<file path="src/rtl/mem_port_arbiter_pkg.sv">
// Shared types and widths for the memory port arbiter slice.
//   WORD_W / ADDR_W : memory data and address widths
//   arb_state_t     : arbiter FSM states
//   owner_t         : which requester owns the current access
package proc_pkg;

    localparam int WORD_W = 8;
    localparam int ADDR_W = 8;

    typedef enum logic [1:0] {
        IDLE   = 2'd0,
        ACCESS = 2'd1,
        WAIT   = 2'd2,
        RESP   = 2'd3
    } arb_state_t;

    typedef enum logic {
        OWN_F = 1'b0,
        OWN_D = 1'b1
    } owner_t;

endpackage

</file>
<file path="src/rtl/mem_port_arbiter_if.sv">
// Bundle of the fetch port, data port and memory pins around the arbiter.
//   f_*   : instruction-fetch requester (req/addr in, gnt/valid/rdata out)
//   d_*   : load/store requester (req/we/addr/wdata in, gnt/valid/rdata out)
//   mem_* : single shared memory (enable/write/addr/wdata out, rdata in)
// Modports: slave = arbiter side, master = requester/memory side.
interface mem_port_arbiter_if;
    import proc_pkg::*;

    logic              f_req;
    logic [ADDR_W-1:0] f_addr;
    logic              f_gnt;
    logic              f_valid;
    logic [WORD_W-1:0] f_rdata;

    logic              d_req;
    logic              d_we;
    logic [ADDR_W-1:0] d_addr;
    logic [WORD_W-1:0] d_wdata;
    logic              d_gnt;
    logic              d_valid;
    logic [WORD_W-1:0] d_rdata;

    logic              mem_enable;
    logic              mem_write;
    logic [ADDR_W-1:0] mem_addr;
    logic [WORD_W-1:0] mem_wdata;
    logic [WORD_W-1:0] mem_rdata;

    modport slave (
        input  f_req, f_addr, d_req, d_we, d_addr, d_wdata, mem_rdata,
        output f_gnt, f_valid, f_rdata, d_gnt, d_valid, d_rdata,
               mem_enable, mem_write, mem_addr, mem_wdata
    );

    modport master (
        output f_req, f_addr, d_req, d_we, d_addr, d_wdata, mem_rdata,
        input  f_gnt, f_valid, f_rdata, d_gnt, d_valid, d_rdata,
               mem_enable, mem_write, mem_addr, mem_wdata
    );

endinterface

</file>
<file path="src/rtl/mem_port_arbiter_pick.sv">
// Winner select with starvation protection for the fetch port.
//   clk, rst  : clock, async active-high reset
//   arb_en    : arbiter is in a state that may start a new access
//   f_req     : fetch request pending
//   d_req     : data request pending
//   grant_f   : fetch wins this edge
//   grant_d   : data wins this edge
// Data has priority until STARVE_MAX consecutive data grants were given
// while a fetch waited; then the fetch is forced through.
module arb_starve_pick #(
    parameter int unsigned STARVE_MAX = 3
) (
    input  logic clk,
    input  logic rst,
    input  logic arb_en,
    input  logic f_req,
    input  logic d_req,
    output logic grant_f,
    output logic grant_d
);

    localparam logic [3:0] CNT_MAX = 4'(STARVE_MAX);

    logic [3:0] starve_cnt;

    always_comb begin
        grant_f = 1'b0;
        grant_d = 1'b0;
        if (arb_en) begin
            if (d_req && !(f_req && starve_cnt == CNT_MAX)) begin
                grant_d = 1'b1;
            end else if (f_req) begin
                grant_f = 1'b1;
            end
        end
    end

    // Counts only data grants that overtook a waiting fetch.
    always_ff @(posedge clk or posedge rst) begin
        if (rst) begin
            starve_cnt <= '0;
        end else if (!f_req || grant_f) begin
            starve_cnt <= '0;
        end else if (grant_d && starve_cnt != CNT_MAX) begin
            starve_cnt <= starve_cnt + 4'd1;
        end
    end

endmodule

</file>
<file path="src/rtl/mem_port_arbiter.sv">
// Arbiter sharing one memory between the fetch (F) and data (D) ports.
//   clk, rst : clock, async active-high reset
//   bus      : mem_port_arbiter_if.slave (F port, D port, memory pins)
//   busy     : FSM not in IDLE
// Optional (MEM_PORT_ARBITER_PERF_EN):
//   perf_clr : synchronous clear of the grant counters
//   f_cnt    : saturating count of F grants
//   d_cnt    : saturating count of D grants
// Parameters: MEM_LAT (1..7) read latency, STARVE_MAX (1..15).
module mem_port_arbiter
    import proc_pkg::*;
#(
    parameter int unsigned MEM_LAT    = 1,
    parameter int unsigned STARVE_MAX = 3
) (
    input  logic                clk,
    input  logic                rst,
    mem_port_arbiter_if.slave   bus,
    output logic                busy
`ifdef MEM_PORT_ARBITER_PERF_EN
    ,
    input  logic                perf_clr,
    output logic [7:0]          f_cnt,
    output logic [7:0]          d_cnt
`endif
);

    localparam logic [2:0] LAT_LOAD = 3'(MEM_LAT - 1);

    arb_state_t        state;
    owner_t            owner;
    logic              we_q;
    logic [ADDR_W-1:0] addr_q;
    logic [WORD_W-1:0] wdata_q;
    logic [WORD_W-1:0] f_rdata_q;
    logic [WORD_W-1:0] d_rdata_q;
    logic [2:0]        lat_cnt;

    logic arb_en;
    logic grant_f;
    logic grant_d;

    assign arb_en = (state == IDLE) || (state == RESP);

    arb_starve_pick #(.STARVE_MAX(STARVE_MAX)) u_pick (
        .clk     (clk),
        .rst     (rst),
        .arb_en  (arb_en),
        .f_req   (bus.f_req),
        .d_req   (bus.d_req),
        .grant_f (grant_f),
        .grant_d (grant_d)
    );

    always_ff @(posedge clk or posedge rst) begin
        if (rst) begin
            state     <= IDLE;
            owner     <= OWN_F;
            we_q      <= 1'b0;
            addr_q    <= '0;
            wdata_q   <= '0;
            lat_cnt   <= '0;
            f_rdata_q <= '0;
            d_rdata_q <= '0;
        end else begin
            case (state)
                // RESP re-arbitrates so back-to-back accesses skip IDLE.
                IDLE, RESP: begin
                    if (grant_d) begin
                        state   <= ACCESS;
                        owner   <= OWN_D;
                        we_q    <= bus.d_we;
                        addr_q  <= bus.d_addr;
                        wdata_q <= bus.d_wdata;
                    end else if (grant_f) begin
                        state  <= ACCESS;
                        owner  <= OWN_F;
                        we_q   <= 1'b0;
                        addr_q <= bus.f_addr;
                    end else begin
                        state <= IDLE;
                    end
                end
                ACCESS: begin
                    if (we_q) begin
                        state <= RESP;
                    end else begin
                        state   <= WAIT;
                        lat_cnt <= LAT_LOAD;
                    end
                end
                WAIT: begin
                    if (lat_cnt == '0) begin
                        if (owner == OWN_D) begin
                            d_rdata_q <= bus.mem_rdata;
                        end else begin
                            f_rdata_q <= bus.mem_rdata;
                        end
                        state <= RESP;
                    end else begin
                        lat_cnt <= lat_cnt - 3'd1;
                    end
                end
                default: state <= IDLE;
            endcase
        end
    end

    assign bus.f_gnt      = (state == ACCESS) && (owner == OWN_F);
    assign bus.d_gnt      = (state == ACCESS) && (owner == OWN_D);
    assign bus.f_valid    = (state == RESP) && (owner == OWN_F);
    assign bus.d_valid    = (state == RESP) && (owner == OWN_D);
    assign bus.f_rdata    = f_rdata_q;
    assign bus.d_rdata    = d_rdata_q;
    assign bus.mem_enable = (state == ACCESS);
    assign bus.mem_write  = (state == ACCESS) && we_q;
    assign bus.mem_addr   = addr_q;
    assign bus.mem_wdata  = wdata_q;
    assign busy           = (state != IDLE);

`ifdef MEM_PORT_ARBITER_PERF_EN
    always_ff @(posedge clk or posedge rst) begin
        if (rst) begin
            f_cnt <= '0;
            d_cnt <= '0;
        end else if (perf_clr) begin
            f_cnt <= '0;
            d_cnt <= '0;
        end else if (state == ACCESS) begin
            if (owner == OWN_F && f_cnt != '1) begin
                f_cnt <= f_cnt + 8'd1;
            end
            if (owner == OWN_D && d_cnt != '1) begin
                d_cnt <= d_cnt + 8'd1;
            end
        end
    end
`endif

endmodule

</file>
<file path="src/flat_wrapper.sv">
// flat-port wrapper written by rule: the top's interface ports become plain ports
module mem_port_arbiter_flat import proc_pkg::*;
#(
    parameter int unsigned MEM_LAT    = 1,
    parameter int unsigned STARVE_MAX = 3
)
  (clk, rst, busy, bus_f_req, bus_f_addr, bus_d_req, bus_d_we, bus_d_addr, bus_d_wdata, bus_mem_rdata, bus_f_gnt, bus_f_valid, bus_f_rdata, bus_d_gnt, bus_d_valid, bus_d_rdata, bus_mem_enable, bus_mem_write, bus_mem_addr, bus_mem_wdata);
  mem_port_arbiter_if bus_i ();
  input  logic clk;
  input  logic rst;
  output logic busy;
  input wire logic [$bits(bus_i.f_req)-1:0] bus_f_req;
  input wire logic [$bits(bus_i.f_addr)-1:0] bus_f_addr;
  input wire logic [$bits(bus_i.d_req)-1:0] bus_d_req;
  input wire logic [$bits(bus_i.d_we)-1:0] bus_d_we;
  input wire logic [$bits(bus_i.d_addr)-1:0] bus_d_addr;
  input wire logic [$bits(bus_i.d_wdata)-1:0] bus_d_wdata;
  input wire logic [$bits(bus_i.mem_rdata)-1:0] bus_mem_rdata;
  output wire logic [$bits(bus_i.f_gnt)-1:0] bus_f_gnt;
  output wire logic [$bits(bus_i.f_valid)-1:0] bus_f_valid;
  output wire logic [$bits(bus_i.f_rdata)-1:0] bus_f_rdata;
  output wire logic [$bits(bus_i.d_gnt)-1:0] bus_d_gnt;
  output wire logic [$bits(bus_i.d_valid)-1:0] bus_d_valid;
  output wire logic [$bits(bus_i.d_rdata)-1:0] bus_d_rdata;
  output wire logic [$bits(bus_i.mem_enable)-1:0] bus_mem_enable;
  output wire logic [$bits(bus_i.mem_write)-1:0] bus_mem_write;
  output wire logic [$bits(bus_i.mem_addr)-1:0] bus_mem_addr;
  output wire logic [$bits(bus_i.mem_wdata)-1:0] bus_mem_wdata;
  assign bus_i.f_req = bus_f_req;
  assign bus_i.f_addr = bus_f_addr;
  assign bus_i.d_req = bus_d_req;
  assign bus_i.d_we = bus_d_we;
  assign bus_i.d_addr = bus_d_addr;
  assign bus_i.d_wdata = bus_d_wdata;
  assign bus_i.mem_rdata = bus_mem_rdata;
  assign bus_f_gnt = bus_i.f_gnt;
  assign bus_f_valid = bus_i.f_valid;
  assign bus_f_rdata = bus_i.f_rdata;
  assign bus_d_gnt = bus_i.d_gnt;
  assign bus_d_valid = bus_i.d_valid;
  assign bus_d_rdata = bus_i.d_rdata;
  assign bus_mem_enable = bus_i.mem_enable;
  assign bus_mem_write = bus_i.mem_write;
  assign bus_mem_addr = bus_i.mem_addr;
  assign bus_mem_wdata = bus_i.mem_wdata;
  mem_port_arbiter #(.MEM_LAT(MEM_LAT), .STARVE_MAX(STARVE_MAX)) u_core (.clk(clk), .rst(rst), .bus(bus_i), .busy(busy));
endmodule
</file>
<file path="config.mk">
export PLATFORM = asap7
export DESIGN_NAME = mem_port_arbiter_flat
export DESIGN_NICKNAME = d
export VERILOG_FILES = /design/src/rtl/mem_port_arbiter_pkg.sv /design/src/rtl/mem_port_arbiter_if.sv /design/src/rtl/mem_port_arbiter_pick.sv /design/src/rtl/mem_port_arbiter.sv /design/src/flat_wrapper.sv
export SDC_FILE = /design/constraint.sdc
export NUM_CORES = 1
export LEC_CHECK = 0
export ABC_AREA = 1
export BUFFER_PORTS_ARGS = -buffer_cell BUFx2_ASAP7_75t_R
export CORE_MARGIN = 1
export CORE_UTILIZATION = 59
export CORNER = BC
export DETAILED_ROUTE_END_ITERATION = 12
export GPL_TIMING_DRIVEN = 0
export PLACE_DENSITY = 0.88
export SLEW_MARGIN = 15
export SYNTH_ARGS = -nofsm -noshare
export SYNTH_HDL_FRONTEND = slang
export SYNTH_HIERARCHICAL = 1
export SYNTH_MINIMUM_KEEP_SIZE = 0
export SYNTH_SLANG_ARGS = --single-unit
</file>
<file path="constraint.sdc">
# times in ps, capacitances in fF
create_clock -name clk -period 730 [get_ports clk]
set_input_delay 146 -clock clk [delete_from_list [all_inputs] [get_ports clk]]
set_output_delay 146 -clock clk [all_outputs]
set_load 0.5 [all_outputs]
</file>
==> impl_metrics.yaml, run 1 <==
timing:
  hold_violations: 0
  finalSetupTns_ps: 0
  setup_viol: 0
  worst_slack_ps: 390
  period_share_pct: 46.6
  period_minus_slack_ps: 340
  relSlewSlack_pct: 22.2
  worst_pin_slew_ps: 249
  fin_worst_skew_ps: 3.87
  drv_slew: 0
  fmax_ghz: 2.94
  holdWs_ps: 45.8
  rsz0062_at_grt: "false"
routing:
  drt_iter0_drc: 31
  via_count: 2752
  firstDrtPassIters: 3
  routed-wl-m4_um: 73
  wl_m3_um: 377
  drc: 0
  routedWlPerCell_um: 1.56
  wl_um: 717
  viasPerCell: 5.98
  ant_nets: 0
  m2_length_um: 218
layout:
  final_nets: 438
  drive_gt1_share_pct: 30.3
  final_common_cell: "BUFx2"
  n_antenna_cell: 0
  final_cell_mix: "83 x BUFx2, 53 x INVx1, 43 x NAND2x1, 43 x DFFASRHQNx1, 43 x TIEHIx1"
  final_area_sq_um: 48.9
  area_growth_pct: 24.7
  final_util_pct: 77.1
  final_cells: 460
flow_run:
  maxCapViolations: 0
critical_path:
  critPathCaptureType: "primary output"
  worstSetupPathType: "reg2out"
  cp.arrival_ps: 194
  required_ps: 584
  start_kind: "flop"
  critPathMaxFanout: 10
grt:
  grt_pass1_wl_mm: 1.17
  overflow: 0
  grt.total_usage_pct: 8.99
  grt_pass1_vias: 2729
  grt_max_degree: 40
synthesis:
  yosysWarnings: 34
  syn_area_sq_um: 39.2
  synth.distinct_cells: 26
  seq_area_frac_synth_pct: 41.5
  avgSynthCellArea_sq_um: 0.141
  yosys_register_bits: 43
  syn_inst: 278
clock_network:
  h-tree-depth: 2
  clkTransAtPathRegs_ps: 31
  cts-resized-gates: 0
  postCtsSetupBuffers: 0
  cts_tree: "built"
  cts_max_path_buffers: 2
  cts-root-buf: "BUFx2"
  cts_sinks: 43
  clk_latency_ps: 41
  cts_buffers: 5
  cts_hold_buf: 0
power_and_ir_drop:
  power_uw: 565
  p_leak_nw: 23.0
  peakVddDrop_mv: 2.91
  pwr_density_cell_nw_per_um2: 11600
floorplanning:
  initial_core_util_pct: 61.9
  die_y_um: 10.2
  fp-row-count: 29
  core_sq_um: 63.4
  boundaryPins: 76
  die-area_sq_um: 103
  die_w_um: 10.2
status:
  status: "finished clean"
placed_design:
  gp_congestion: 0.545
  io_buffers: 75
  dp.cells: 452
  place_hpwl_um: 582
  dpl_worst_slack_ps: 423
  placed_area_sq_um: 48.2
hold_path:
  hp-class: "reg2reg"
==> routing by layer <==
metal / track usage (%) / vias up / share of wire, %
M7: 0 / - / 0
M6: 0 / 0 / 0
M5: 3.82 / 0 / 6.7
M4: 2.98 / 53 / 10
M3: 20.2 / 190 / 53
M2: 16.7 / 1458 / 30
M1: - / 1051 / -
==> flip-flops by register name, indices dropped and copies added, names as in the netlist <==
register	count
u_core/bus.mem_wdata	8
u_core/bus.d_rdata	8
u_core/we_q	1
u_core/lat_cnt	3
u_core/u_pick/starve_cnt	4
u_core/bus.mem_addr	8
u_core/state	2
u_core/bus.f_rdata	8
u_core/owner	1
==> final timing paths <==
| path | end | from | cells after the start | slack, ps |
|---|---|---|---|---|
| hold reg to reg | u_core/bus.mem_addr[7] | u_core/bus.mem_addr[7] | 3 | 46 |
| max in group asynchronous | u_core/bus.mem_addr[5] | rst | 2 | 522 |
| setup reg to reg | u_core/we_q | u_core/state[0] | 9 | 453 |
| hold / removal | u_core/bus.mem_addr[7] | u_core/bus.mem_addr[7] | 3 | 46 |
| setup / recovery | bus_d_valid | u_core/owner | 4 | 390 |
| min in group asynchronous | u_core/u_pick/starve_cnt[2] | rst | 2 | 102 |
==> report_power, final <==
part | total, mW | switching (mW) | internal (mW)
Sequential | 0.165 | 0.0209 | 0.144
Combinational | 0.351 | 0.218 | 0.133
Clock | 0.0488 | 0.0311 | 0.0177
Total | 0.565 | 0.270 | 0.295
==> synthesized netlist by cell type <==
cell type    number  area [sq um]
INVx1            53          2.32
DFFASRHQNx1      43          16.3
NAND2x1          43          3.76
OAI21x1          37          4.32
NAND3x1          22          3.53
NOR2x1           21          1.84
NAND2x2          11          1.60
AO21x1            8         0.700
NOR2x2            7          1.02
AND2x2            3         0.262
AND3x1            3         0.262
AOI211x1          3         0.525
AOI21x1           3         0.350
BUFx2             3         0.219
BUFx12f           2         0.525
BUFx3             2         0.175
BUFx6f            2         0.292
INVx2             2         0.117
TIEHIx1           2        0.0875
XOR2x2            2         0.321
INVx4             1        0.0875
INVx6             1         0.117
OA211x2           1         0.117
OAI22x1           1         0.146
OR2x2             1        0.0875
XNOR2x2           1         0.160
==> cell families after synthesis <==
group	synth area share [%]
buf+inv	9.81
simple gates	31.5
other cells	0.223
compound gates	15.7
flops	41.5
xor+xnor	1.23
==> critical path: stages (launching register included) <==
cell         delay (ps)
DFFASRHQNx1          50
INVx2                25
BUFx2                36
AND3x1               23
BUFx2                14
==> area by class of cell <==
cell class                      instances  area (sq um)
Timing Repair Buffer                   75          5.47
Multi-Input combinational cell        167          19.0
Tap cell                               58          1.69
Fill cell                             320          14.5
Clock inverter                          2         0.190
Buffer                                  9          1.21
Inverter                               57          2.64
Sequential cell                        43          16.3
Tie cell                               43          1.88
Clock buffer                            6         0.539
Note: power is estimated with default switching activity, not from simulation.
==> inputs of run 2 (changes only) <==
CORE_UTILIZATION = 55   (was 59)
PLACE_DENSITY = 0.83   (was 0.88)
clock period = 350 ps   (was 730 ps; I/O delays follow)
==> impl_metrics.yaml, run 2 (synthesis results as in run 1) <==
status:
  status: "finished clean"
critical_path:
  critPathCaptureType: "flop"
  cp.arrival_ps: 302
  critPathMaxFanout: 10
  reg2regPathDepth: 9
  start_kind: "flop"
  cp_cell_sequence: "INVx4 -> NOR2x2 -> NOR2x2 -> INVx1 -> AOI211x1 -> BUFx12f -> NOR2x1 -> NOR2x1 -> OAI22x1"
  worstSetupPathType: "reg2reg"
  slowest_stage: "DFFASRHQNx1"
  cp_slowest_stage_delay_ps: 68
  required_ps: 379
clock_network:
  clkTransAtPathRegs_ps: 30
  cts-root-buf: "BUFx2"
  cts_sinks: 43
  cts_hold_buf: 0
  clk_latency_ps: 41
  cts_max_path_buffers: 2
  cts-resized-gates: 0
  cts_tree: "built"
  postCtsSetupBuffers: 0
  cts_buffers: 5
  h-tree-depth: 2
layout:
  final-seq-area_sq_um: 16.3
  n_antenna_cell: 0
  final_util_pct: 72.0
  final_cells: 462
  final_nets: 438
  fill_cells: 386
  final_common_cell: "BUFx2"
  final_cell_mix: "84 x BUFx2, 53 x INVx1, 43 x NAND2x1, 43 x DFFASRHQNx1, 43 x TIEHIx1"
  final_area_sq_um: 48.8
  multi_input_area_sq_um: 19.0
  drive_gt1_share_pct: 30.3
  area_growth_pct: 24.5
floorplanning:
  fp-row-count: 30
  boundaryPins: 76
  die-area_sq_um: 109
  die_y_um: 10.4
  initial_core_util_pct: 57.9
  core_sq_um: 67.8
  die_w_um: 10.4
placed_design:
  placed_area_sq_um: 48.2
  gp_congestion: 0.557
  io_buffers: 75
  dp.cells: 454
  dpl_worst_slack_ps: 81.0
  place_hpwl_um: 559
timing:
  period_minus_slack_ps: 273
  finalSetupTns_ps: 0
  drv_slew: 0
  fin_worst_skew_ps: 3.91
  worst_slack_ps: 76.6
  worst_pin_slew_ps: 247
  fmax_ghz: 3.66
  setup_viol: 0
  relSlewSlack_pct: 22.8
  period_share_pct: 78.1
  rsz0062_at_grt: "false"
  hold_violations: 0
routing:
  drc: 0
  routedWlPerCell_um: 1.51
  drt_iter0_drc: 63
  viasPerCell: 5.78
  via_count: 2669
  wl_um: 696
  firstDrtPassIters: 4
  ant_nets: 0
power_and_ir_drop:
  pwr_density_cell_nw_per_um2: 23800
  peakVddDrop_mv: 4.75
  p_leak_nw: 22.9
grt:
  overflow: 0
  grt_pass1_vias: 2604
  grt.total_usage_pct: 8.03
  grt_pass1_wl_mm: 1.15
  grt_max_degree: 40
flow_run:
  maxCapViolations: 0
hold_path:
  hp-class: "in2async"
run 2: changes by cell type in the layout (fill, tap and decap cells not counted):
cell	delta
INVx3	+2
BUFx2	+1
BUFx8	-1
INVx4	-1
INVx5	-1
run 2: worst paths after layout:
path,endpoint,slack [ps],start
min in group clk,u_core/we_q,38,bus_d_we
worst max register to register,u_core/we_q,77,u_core/state[0]
worst max-delay path,u_core/we_q,77,u_core/state[0]
max in group asynchronous,u_core/lat_cnt[2],220,rst
worst min-delay path,u_core/u_pick/starve_cnt[0],25,rst
worst min register to register,u_core/bus.mem_addr[2],45,u_core/bus.mem_addr[2]
run 2: worst max-delay path: cells and delay by family, from the launching register on:
family	cells	cell delay (ps)
simple gates	4	105
buf+inv	3	53
flops	1	68
compound gates	2	31
run 2: layout make-up:
class | instances | share of cell area, %
Clock inverter | 2 | 0.299
Multi-Input combinational cell | 167 | 38.9
Tap cell | 60 | 3.58
Sequential cell | 43 | 33.4
Tie cell | 43 | 3.85
Inverter | 57 | 5.40
Buffer | 9 | 2.48
Timing Repair Buffer | 75 | 11.2
Clock buffer | 6 | 0.896
run 2: stage by stage:
step | power (mW) | hold slack (ps)
6_report | 1.16 | 25.4
2_1_floorplan | 0.929 | 43.6
5_1_grt | 1.21 | 23.0
3_5_place_dp | 1.08 | 44.6
4_1_cts | 1.17 | 25.1
3_3_place_gp | 1.07 | 44.3
run 2: power breakdown:
group          internal [mW]  switching [mW]  leakage (nW)
Clock                 0.0264          0.0633         0.359
Sequential             0.301          0.0438          4.86
Combinational          0.277           0.449          17.6
Total                  0.605           0.556          22.9
run 2: metal layers:
layer / GRT usage (%) / up-vias / wire length, um
M7: 0 / - / 0
M6: 0 / 0 / 0
M5: 3.55 / 0 / 45
M4: 2.86 / 50 / 57
M3: 16.3 / 141 / 348
M2: 16.6 / 1427 / 244
M1: - / 1051 / -
==> inputs of run 3 (changes only) <==
CORE_UTILIZATION = 49   (was 55)
PLACE_DENSITY = 0.78   (was 0.83)
clock period = 250 ps   (was 350 ps; I/O delays follow)
==> impl_metrics.yaml, run 3 (synthesis results as in run 1) <==
critical_path:
  cp_cell_sequence: "INVx4 -> NOR2x2 -> NOR2x2 -> INVx1 -> AOI211x1 -> BUFx12f -> AND3x1 -> BUFx3 -> NAND2x1 -> NAND2x1"
  critPathCaptureType: "flop"
  critPathMaxFanout: 10
  cp_slowest_stage_delay_ps: 56
  slowest_stage: "DFFASRHQNx1"
  required_ps: 278
  r2r_slack_ps: 9
  start_kind: "flop"
  timing.rr.end: "u_core/bus.mem_wdata[1]"
  reg2reg_from: "u_core/state[0]"
  cp.arrival_ps: 269
  reg2regPathDepth: 10
  worstSetupPathType: "reg2reg"
power_and_ir_drop:
  pwr_density_cell_nw_per_um2: 33500
  p_leak_nw: 23.2
  power_mw: 1.65
  peakVddDrop_mv: 8.10
  p_comb_share_pct: 62.7
  seqPwrFrac_pct: 28.9
  power_switching_share_pct: 47.4
  pwr-share-clk_pct: 8.4
  switchingPower_uw: 782
  internal-power_uw: 869
timing:
  fmax_ghz: 4.15
  rsz0062_at_grt: "false"
  relSlewSlack_pct: 24.1
  worst_pin_slew_ps: 243
  fin_worst_skew_ps: 5.43
  drv_slew: 0
  period_minus_slack_ps: 241
  setup_viol: 0
  period_share_pct: 96.4
  hold_violations: 0
clock_network:
  cts_sinks: 43
  clkTransAtPathRegs_ps: 32
  cts_buffers: 5
  cts-root-buf: "BUFx2"
  clk_latency_ps: 41
  cts-resized-gates: 0
  cts_hold_buf: 0
  cts_tree: "built"
  h-tree-depth: 2
  cts_max_path_buffers: 2
routing:
  wl_um: 686
  firstDrtPassIters: 4
  viasPerCell: 5.63
  via_count: 2636
  ant_nets: 0
  routedWlPerCell_um: 1.47
  drt_iter0_drc: 47
  drc: 0
hold_path:
  hp-class: "in2async"
floorplanning:
  die_y_um: 10.9
  die_w_um: 10.9
  die-area_sq_um: 120
  initial_core_util_pct: 51.0
  boundaryPins: 76
  fp-row-count: 32
  core_sq_um: 77.0
layout:
  final_area_sq_um: 49.3
  final_nets: 440
  n_antenna_cell: 0
  final_common_cell: "BUFx2"
  area_growth_pct: 25.7
  drive_gt1_share_pct: 30.9
  final_cell_mix: "83 x BUFx2, 53 x INVx1, 43 x NAND2x1, 43 x DFFASRHQNx1, 43 x TIEHIx1"
  final_util_pct: 64.1
placed_design:
  io_buffers: 75
  place_hpwl_um: 549
  placed_area_sq_um: 48.4
  gp_congestion: 0.556
status:
  status: "finished clean"
grt:
  overflow: 0
  grt_max_degree: 40
  grt.total_usage_pct: 7.23
  grt_pass1_wl_mm: 1.14
  grt_pass1_vias: 2593
flow_run:
  maxCapViolations: 0
==> run 3: cell count changes in the layout (fill, tap and decap cells not counted), sizes merged <==
| cell | change |
|---|---|
| BUF | +2 |
==> run 3: layer usage <==
layer | track usage (%) | vias to the layer above | part of all wire [%] | wire length [um]
M7 | 0 | - | 0 | 0
M6 | 0 | 0 | 0 | 0
M5 | 2.86 | 0 | 5.7 | 39
M4 | 2.36 | 47 | 7.1 | 49
M3 | 14.4 | 145 | 49 | 339
M2 | 15.8 | 1389 | 37 | 257
M1 | - | 1055 | - | -
==> run 3: critical path: cells and delay by family, from the launching register on <==
family / cells / cell delay (ps)
AND/OR/NAND/NOR: 5 / 75
AO/OA/AOI/OAI: 1 / 22
flip-flops: 1 / 56
buffers and inverters: 4 / 70
==> run 3: how the worst max path moves through the flow <==
stage / startpoint / end / slack [ps] / cells past startpoint
after floorplan: u_core/state[0] / u_core/bus.mem_wdata[0] / 11 / 10
after detailed placement: u_core/state[0] / u_core/bus.mem_wdata[4] / -5 / 10
final: u_core/state[0] / u_core/bus.mem_wdata[1] / 9 / 10
after CTS: u_core/state[0] / u_core/bus.mem_wdata[3] / 9 / 10
after global routing: u_core/state[0] / u_core/bus.mem_wdata[6] / 0.6 / 10
after global placement: u_core/state[0] / u_core/bus.mem_wdata[1] / -3 / 10
==> run 3: area by class of cell <==
class                   count  area (sq um)
fillers                   430          27.7
multi-input cells         167          19.1
flip-flops and latches     43          16.3
repair buffers             77          5.64
inverters                  57          2.64
tie cells                  43          1.88
well taps                  64          1.87
plain buffers               9          1.21
clock buffers               6         0.539
clock inverters             2         0.175
==> run 3: per-stage QoR <==
stage / setup TNS [ps] / instances / worst slack (ps) / hold WS [ps]
after floorplan: 0 / 319 / 11.4 / 43.6
after global placement: -17.7 / 458 / -3.06 / 44.5
after detailed placement: -34.1 / 458 / -4.91 / 44.9
after CTS: 0 / 468 / 8.99 / 5.35
after global routing: 0 / 468 / 0.580 / 3.75
final: 0 / 468 / 9.06 / 5.32
==> run 3: what timing repair did <==
| item | CTS | global route |
|---|---|---|
| pin swaps | 0 | 2 |
| setup endpoints to repair | 9 | 6 |
| setup buffers | 2 | 0 |
| hold endpoints to repair | 0 | 0 |
==> run 3: power by group through the flow <==
stage	Clock, mW	Combinational, mW	Sequential (mW)
finish	0.139	1.03	0.477
global placement	0	1.02	0.490
detailed placement	0	1.03	0.491
CTS	0.143	1.04	0.477
global route	0.148	1.09	0.483
floorplan	0	0.818	0.485
